### src/rtl/fault_det_pkg.sv
`default_nettype none
// ============================================================================
// Module  : fault_det_pkg
// Brief   : Shared types and golden-model helpers for the fault detectors
// Revision: 1.0 - initial release
// ============================================================================
package fault_det_pkg;

  // Sweep controller states
  typedef enum logic [1:0] {
    IDLE  = 2'd0,
    APPLY = 2'd1,
    CHECK = 2'd2,
    DONE  = 2'd3
  } state_t;

  // One bit of the golden one-hot decode: output idx is high only when
  // enabled and the select value equals idx. Width independent, so any
  // N-to-2^N golden model (decoder or encoder side) can build on it.
  function automatic logic golden_decode_bit(
    input logic        en,
    input int unsigned a,
    input int unsigned idx
  );
    return en && (a == idx);
  endfunction

endpackage
`default_nettype wire

### src/rtl/decoder_gold.sv
`default_nettype none
// ============================================================================
// Module  : decoder_gold
// Brief   : Combinational golden N-to-2^N decoder with enable
// Revision: 1.0 - initial release
// ============================================================================
module decoder_gold
  import fault_det_pkg::*;
#(
  parameter int N = 2
) (
  input  logic              en,
  input  logic [N-1:0]      a,
  output logic [(2**N)-1:0] y
);

  localparam int c_OUT_W = 2**N;

  // Each output bit is an independent compare of the select against its index
  for (genvar i = 0; i < c_OUT_W; i++) begin : g_bit
    assign y[i] = golden_decode_bit(en, 32'(a), i);
  end

endmodule
`default_nettype wire

### src/rtl/decoder_fault_detector.sv
`default_nettype none
// ============================================================================
// Module  : decoder_fault_detector
// Brief   : BIST sweep controller comparing an external N-to-2^N decoder
//           against a golden decoder over every {EN, A} combination
// Revision: 1.0 - initial release
// ============================================================================
module decoder_fault_detector
  import fault_det_pkg::*;
#(
  parameter int N     = 2,
  parameter int CNT_W = N + 2
) (
  input  logic              clk,
  input  logic              rst_n,
  input  logic              start,
  input  logic              abort,
  output logic [N-1:0]      tst_a,
  output logic              tst_en,
  input  logic [(2**N)-1:0] y_dut,
  output logic              busy,
  output logic              done,
  output logic              fault_detected,
  output logic [CNT_W-1:0]  fault_count,
  output logic              fail_valid,
  output logic [N:0]        first_fail_vec,
  output logic [(2**N)-1:0] first_fail_y
);

  localparam int           c_OUT_W    = 2**N;
  localparam logic [N:0]   c_LAST_VEC = '1;

  state_t             r_state;
  state_t             w_next;
  logic [N:0]         r_vec;
  logic [c_OUT_W-1:0] w_gold;
  logic               w_start_ok;
  logic               w_mismatch;
  logic               w_is_last;

  decoder_gold #(
    .N (N)
  ) u_gold (
    .en (r_vec[N]),
    .a  (r_vec[N-1:0]),
    .y  (w_gold)
  );

  // The vector register drives the DUT directly, so tst_* are registered
  assign tst_a      = r_vec[N-1:0];
  assign tst_en     = r_vec[N];
  assign busy       = (r_state == APPLY) || (r_state == CHECK);
  assign done       = (r_state == DONE);
  assign w_start_ok = start && ((r_state == IDLE) || (r_state == DONE));
  assign w_is_last  = (r_vec == c_LAST_VEC);
  // A CHECK is recorded even if abort arrives in the same cycle
  assign w_mismatch = (r_state == CHECK) && (y_dut != w_gold);

  // State register
  always_ff @(posedge clk or negedge rst_n) begin
    if (!rst_n) begin
      r_state <= IDLE;
    end else begin
      r_state <= w_next;
    end
  end

  // Next-state logic: abort wins over everything while busy
  always_comb begin
    w_next = r_state;
    case (r_state)
      IDLE, DONE: begin
        if (start) w_next = APPLY;
      end
      APPLY: begin
        w_next = abort ? IDLE : CHECK;
      end
      CHECK: begin
        if (abort)          w_next = IDLE;
        else if (w_is_last) w_next = DONE;
        else                w_next = APPLY;
      end
      default: w_next = IDLE;
    endcase
  end

  // Vector index: reset on start, advance after each non-final CHECK
  always_ff @(posedge clk or negedge rst_n) begin
    if (!rst_n) begin
      r_vec <= '0;
    end else if (w_start_ok) begin
      r_vec <= '0;
    end else if ((r_state == CHECK) && !abort && !w_is_last) begin
      r_vec <= r_vec + 1'b1;
    end
  end

  // Result accumulation: sticky flag, saturating count, first-failure capture
  always_ff @(posedge clk or negedge rst_n) begin
    if (!rst_n) begin
      fault_detected <= 1'b0;
      fault_count    <= '0;
      fail_valid     <= 1'b0;
      first_fail_vec <= '0;
      first_fail_y   <= '0;
    end else if (w_start_ok) begin
      fault_detected <= 1'b0;
      fault_count    <= '0;
      fail_valid     <= 1'b0;
      first_fail_vec <= '0;
      first_fail_y   <= '0;
    end else if (w_mismatch) begin
      fault_detected <= 1'b1;
      if (fault_count != '1) begin
        fault_count <= fault_count + 1'b1;
      end
      if (!fail_valid) begin
        fail_valid     <= 1'b1;
        first_fail_vec <= r_vec;
        first_fail_y   <= y_dut;
      end
    end
  end

endmodule
`default_nettype wire

### config.mk
export PLATFORM = ihp-sg13g2
export DESIGN_NAME = decoder_fault_detector
export DESIGN_NICKNAME = d
export VERILOG_FILES = /design/src/rtl/fault_det_pkg.sv /design/src/rtl/decoder_gold.sv /design/src/rtl/decoder_fault_detector.sv
export SDC_FILE = /design/constraint.sdc
export NUM_CORES = 1
export LEC_CHECK = 0
export ABC_AREA = 1
export BUFFER_PORTS_ARGS = -buffer_cell sg13g2_buf_2
export CORE_MARGIN = 25
export CORE_UTILIZATION = 35
export CTS_BUF_LIST = sg13g2_buf_16
export DETAILED_ROUTE_END_ITERATION = 10
export MAX_ROUTING_LAYER = Metal4
export PLACE_DENSITY = 0.57
export SLEW_MARGIN = 20
export SYNTH_ARGS = -nofsm -noshare
export SYNTH_HDL_FRONTEND = slang
export SYNTH_SLANG_ARGS = --single-unit
### constraint.sdc
create_clock -name clk -period 1.2 [get_ports clk]
set_input_delay 0.24 -clock clk [delete_from_list [all_inputs] [get_ports clk]]
set_output_delay 0.24 -clock clk [all_outputs]
set_load 0.05 [all_outputs]
==> results of run 1 <==
[registers in the layout, indices dropped and copies added (netlist names)]
name,flops
first_fail_y,4
fail_valid,1
fault_count,4
r_vec,3
r_state,2
first_fail_vec,3
[logic make-up after synthesis]
family	Yosys count	synth area share
buf+inv	18	0.0733
compound gates	7	0.0413
simple gates	83	0.403
xor+xnor	1	0.00826
flops	17	0.474
[power by group through the flow]
stage          combinational [W]  clock, W  sequential [W]
4_1_cts                 0.000659  0.000826         0.00101
3_5_place_dp            0.000656         0         0.00102
2_1_floorplan           0.000338         0         0.00116
6_report                0.000647  0.000812         0.00101
5_1_grt                 0.000707  0.000848         0.00103
3_3_place_gp            0.000654         0         0.00102
[Yosys cell counts, drive strengths merged]
library cell  number  share of area
buf                2          0.018
nand3             20           0.10
nor2              14          0.064
nand4              1         0.0062
a21oi              1         0.0052
xnor2              1         0.0083
a221oi             1         0.0083
a21o               1         0.0072
dfrbpq            17           0.47
nor3               3          0.015
nand2             37           0.16
inv               16          0.056
nand2b             2          0.013
o21ai              4          0.021
nor2b              6          0.037
[per-layer routing]
metal / vias to the layer above / global-route usage / routed length [um]
Metal5: - / - / 0
Metal2: 365 / 0.0825 / 1810
Metal3: 15 / 0.0561 / 1550
Metal4: 0 / 0 / 49
Metal1: 487 / - / -
[critical path: stages, from the launching register on]
cell	delay (ns)
dfrbpq_1	0.25
nand2_2	0.11
inv_2	0.04
nor2b_2	0.10
nor2_1	0.03
nand2_1	0.05
nand2_2	0.07
nor2_2	0.13
nand3_1	0.11
nand2_1	0.05
[metrics by stage]
| stage | power [W] | hold slack (ns) | area [um^2] | std cells |
|---|---|---|---|---|
| after global placement | 0.00167 | 0.289 | 1990 | 154 |
| after CTS | 0.00250 | 0.291 | 2230 | 162 |
| after global routing | 0.00258 | 0.303 | 2230 | 162 |
| after floorplan | 0.00150 | 0.337 | 1760 | 126 |
| after detailed placement | 0.00168 | 0.290 | 1990 | 154 |
| final | 0.00247 | 0.293 | 2230 | 162 |
[worst paths after layout]
check,cells after the start,from,endpoint,slack (ns)
hold reg to reg,2,fault_count[3],fault_count[3],0.29
setup reg to reg,9,r_vec[2],first_fail_vec[0],0.15
min in group asynchronous,1,rst_n,fault_count[1],0.31
hold / removal,2,fault_count[3],fault_count[3],0.29
setup / recovery,9,r_vec[2],first_fail_vec[0],0.15
max in group asynchronous,2,rst_n,first_fail_y[1],0.60
[cell type report]
cell class              instances  share of cell area
multi-input cells              91               0.356
repair buffers                 30               0.118
clock inverters                 3             0.00732
inverters                      16              0.0439
flip-flops and latches         17               0.373
clock buffers                   5               0.102
==> results.txt, run 1 <==
Slew Limit Fails: 0
TritonCTS Sinks: 17
TNS Setup: 0 ns
max-fanout violation count: 0
global placer's final weighted congestion: 0.642
DRT iter0 DRCs: 38
fin nets: 169
Slew @ Worst Pin: 0.224 ns
Pint: 0.00174 W
Hold Crit Class: reg -> reg
Synthesized Nets: 134
post-DP HPWL: 2.83 mm
Syn. warnings: 1
crit path DAT: 1.06 ns
Hold Fails Final Rpt: 0
final WL: 3.41 mm
switch share: 0.294
via count: 867
fin crit period: 1.05 ns
All-Layer GR Usage: 0.0471
number of gates resized after CTS: 0
clk slew on worst S/H paths: 0.02 ns
DRC Markers: 0
setup repair bufs after CTS: 0
critical path class: reg -> reg
Clock Latency Late Sink: 0.13 ns
Pre-antenna DRT Iters: 4
combinational power share: 0.262
fin util: 0.468
largest net degree at the start of global routing: 9
worst slack at placement: 0.115 ns
Synth cell types: 22
WL per Instance: 21.0 um
PwrDens: 1110 nW/um^2
first-pass GRT wire length: 5.33 mm
post-route ant nets: 0
synthesized area per cell: 13.9 um^2
FILL cells: 298
Setup Viol. Count Final: 0
vias in the first global route: 900
Peak VDD IR: 8.08 mV
# hold bufs at CTS: 0
IO Count: 26
Multi-input gate area: 795 um^2
Inserted Clock Buffers: 5
Well-Tap Cells: 0
H-tree Lvls: 2
CTS tree: built
Tcrit/Tclk final: 0.871
crit path max fanout: 7
DIE AREA: 14600 um^2
worst setup margin: 0.154 ns
die extent in x: 121 um
clock power share: 0.329
most common cell after layout, fill and taps aside: nand2_1
switching power: 0.000728 W
FF+latch area: 833 um^2
synthesis-to-finish area growth: 27.1%
area of the mapped netlist: 1760 um^2
Overflow after GRT: 0
clock buffer depth: 2
sequential area share after synthesis: 0.474
# diodes: 0
Starting Density: 0.368
Synth Register Bits: 17
Worst setup EP type: flip-flop
Sequential Power Share: 0.409
chip height: 121 um
Slew Limit Headroom: 0.910
Vias per Instance: 5.35
RSZ-0062 raised after global routing: no
max-cap violations: 0
PortBufs: 25
status: finished, final reports clean
antenna violations before repair: 0
Lkg Pwr: 170 nW
core region area: 4770 um^2
layout cell share with drive strength beyond 1: 0.284
most frequent cells in the layout: nand2_1, buf_2, nand3_1
Layout Skew: 0.00201 ns
WP data required: 1.21 ns
cell row count: 18
Post-Synthesis Cells: 126
Root Driver: buf_16
FMAX: 956 MHz
Setup crit start kind: flip-flop
No activity file was read; power rests on OpenSTA's default activity.
==> inputs of run 2 (changes only) <==
- CORE_ASPECT_RATIO: not set -> 1.1
==> run 2 against run 1 <==
Net effect: register-to-register slack worse by 0.02 ns; final cell count rose by 0.62%; setup slack worse by 0.020 ns; global-route usage rose by 0.062 points; sequential share of layout area shrank 0.12 points; via count up 1.6%; final area rose by 0.33%; routed wire length is 1.9% higher; non-clock buffer count up 1; total power grew 0.69%; worst hold slack improved by 0.00053 ns; first-iteration DRC count shrank 13%; critical endpoint unchanged; largest cell class unchanged; largest power group unchanged.
==> results.txt, run 2 (synthesized netlist as in run 1, its figures left out) <==
Setup Viol. Count Final: 0 (unchanged)
via count: 881 (+1.6%)
fin crit period: 1.07 ns (+0.0200 ns)
Inserted Clock Buffers: 5 (unchanged)
Slew @ Worst Pin: 0.237 ns (+0.0129 ns)
Vias per Instance: 5.40 (+0.99%)
first-pass GRT wire length: 5.46 mm (+2.4%)
Hold Fails Final Rpt: 0 (unchanged)
Slew Limit Headroom: 0.905 (-0.00514)
synthesis-to-finish area growth: 27.5%
Top Usage Layer GRT: Metal2
Overflow after GRT: 0 (unchanged)
Clock Latency Late Sink: 0.13 ns (about the same)
# diodes: 0 (unchanged)
post-route ant nets: 0 (unchanged)
Layout Skew: 0.00178 ns (-0.000223 ns)
worst hold slack: 0.294 ns (+0.000531 ns)
Slew Limit Fails: 0 (unchanged)
clock buffer depth: 2 (unchanged)
Tcrit/Tclk final: 0.888 (+0.0167)
CTS tree: built
Root Driver: buf_16
FMAX: 938 MHz (-1.9%)
Worst setup EP type: flip-flop
Lkg Pwr: 172 nW (+1.2%)
All-Layer GR Usage: 0.0477 (+0.000615)
IO Count: 26 (unchanged)
FF-to-FF Start: r_vec[2]
crit-path max cell delay: 0.25 ns (about the same)
max-cap violations: 0 (unchanged)
status: finished, final reports clean
cell count of the worst reg-to-reg path: 9 (unchanged)
PortBufs: 25 (unchanged)
WL per Instance: 21.3 um (+1.3%)
critical path class: reg -> reg
FILL cells: 296 (-0.67%)
GR Util Metal4: 0 (unchanged)
RSZ-0062 raised after global routing: no
# hold bufs at CTS: 0 (unchanged)
Well-Tap Cells: 0 (unchanged)
cell family with most CP delay: simple AND/OR/NAND/NOR gates
number of gates resized after CTS: 0 (unchanged)
Multi-input gate area: 795 um^2 (unchanged)
TritonCTS Sinks: 17 (unchanged)
WP data required: 1.21 ns (about the same)
die extent in x: 118 um (-2.7%)
Hold Crit Class: in -> async
DRT iter0 DRCs: 33 (-13%)
DRC Markers: 0 (unchanged)
Metal2 GRT Util: 0.0924 (+0.00998)
worst r2r dst: first_fail_vec[0]
setup slack, reg-to-reg: 0.13 ns (-0.02 ns)
Crit-path slowest cell: dfrbpq_1
PwrDens: 1110 nW/um^2 (+0.36%)
Metal3 Use GR: 0.0501 (-0.00604)
global placer's final weighted congestion: 0.597 (-7.1%)
Setup crit start kind: flip-flop
antenna violations before repair: 0 (unchanged)
core region area: 4790 um^2 (+0.49%)
most common cell after layout, fill and taps aside: nand2_1
crit path buf inv count: 1 (unchanged)
Levels on crit path: 9 (unchanged)
largest net degree at the start of global routing: 9 (unchanged)
crit path DAT: 1.08 ns (+0.02 ns)
fin nets: 170 (+0.59%)
cell row count: 19 (+1)
max-fanout violation count: 0 (unchanged)
most frequent cells in the layout: nand2_1, buf_2, nand3_1
setup repair bufs after CTS: 0 (unchanged)
Peak VDD IR: 4.71 mV (-42%)
largest registers: fault_count: 4 flops, first_fail_y: 4 flops
H-tree Lvls: 2 (unchanged)
TNS Setup: 0 ns (unchanged)
chip height: 124 um (+2.9%)
crit path max fanout: 7 (unchanged)
Starting Density: 0.367 (-0.00181)
final WL: 3.47 mm (+1.9%)
CP Cell Sequence: nand2_2 -> inv_2 -> nor2b_2 -> nor2_1 -> nand2_1 -> nand2_2 -> nor2_2 -> nand3_1 -> nand2_1
FF+latch area: 833 um^2 (unchanged)
layout cell share with drive strength beyond 1: 0.282 (-0.00174)
DIE AREA: 14600 um^2 (about the same)
vias in the first global route: 899 (-0.11%)
Pre-antenna DRT Iters: 4 (unchanged)
post-DP HPWL: 2.82 mm (-0.33%)
clk slew on worst S/H paths: 0.02 ns (about the same)
[run 2: how the worst max path moves through the flow]
stage,start,end,slack (ns)
after global routing,r_vec[1],first_fail_vec[0],0.004
after global placement,y_dut[1],first_fail_vec[0],0.13
after CTS,r_vec[2],first_fail_vec[0],0.13
after detailed placement,y_dut[1],first_fail_vec[0],0.12
final,r_vec[2],first_fail_vec[0],0.13
after floorplan,r_vec[2],first_fail_vec[0],0.10
[run 2: cell type report]
class                      count  share of cell area
clock inverter                 3             0.00729
multi-input combinational     91               0.355
inverter                      16              0.0438
sequential                    17               0.372
timing repair buffer          31               0.121
clock buffer                   5               0.101
[run 2: report_power, final]
group / internal [W] / switching (W) / total (W)
logic: 0.000192 / 0.000462 / 0.000655
clock network: 0.000613 / 0.000206 / 0.000819
registers: 0.000941 / 0.0000720 / 0.00101
total: 0.00175 / 0.000741 / 0.00249
[run 2: stage by stage]
step           power (W)  worst slack (ns)  utilization  cells  area [um^2]
2_1_floorplan    0.00150             0.101            -    126         1760
3_3_place_gp     0.00168             0.127        0.417    155         2000
3_5_place_dp     0.00169             0.124        0.417    155         2000
4_1_cts          0.00251             0.132        0.467    163         2240
5_1_grt          0.00260           0.00379        0.467    163         2240
6_report         0.00249             0.134        0.467    163         2240
[run 2: layer usage]
layer / wire length (um) / vias up
Metal1: - / 489
Metal2: 1940 / 378
Metal3: 1470 / 14
Metal4: 67 / 0
Metal5: 0 / -
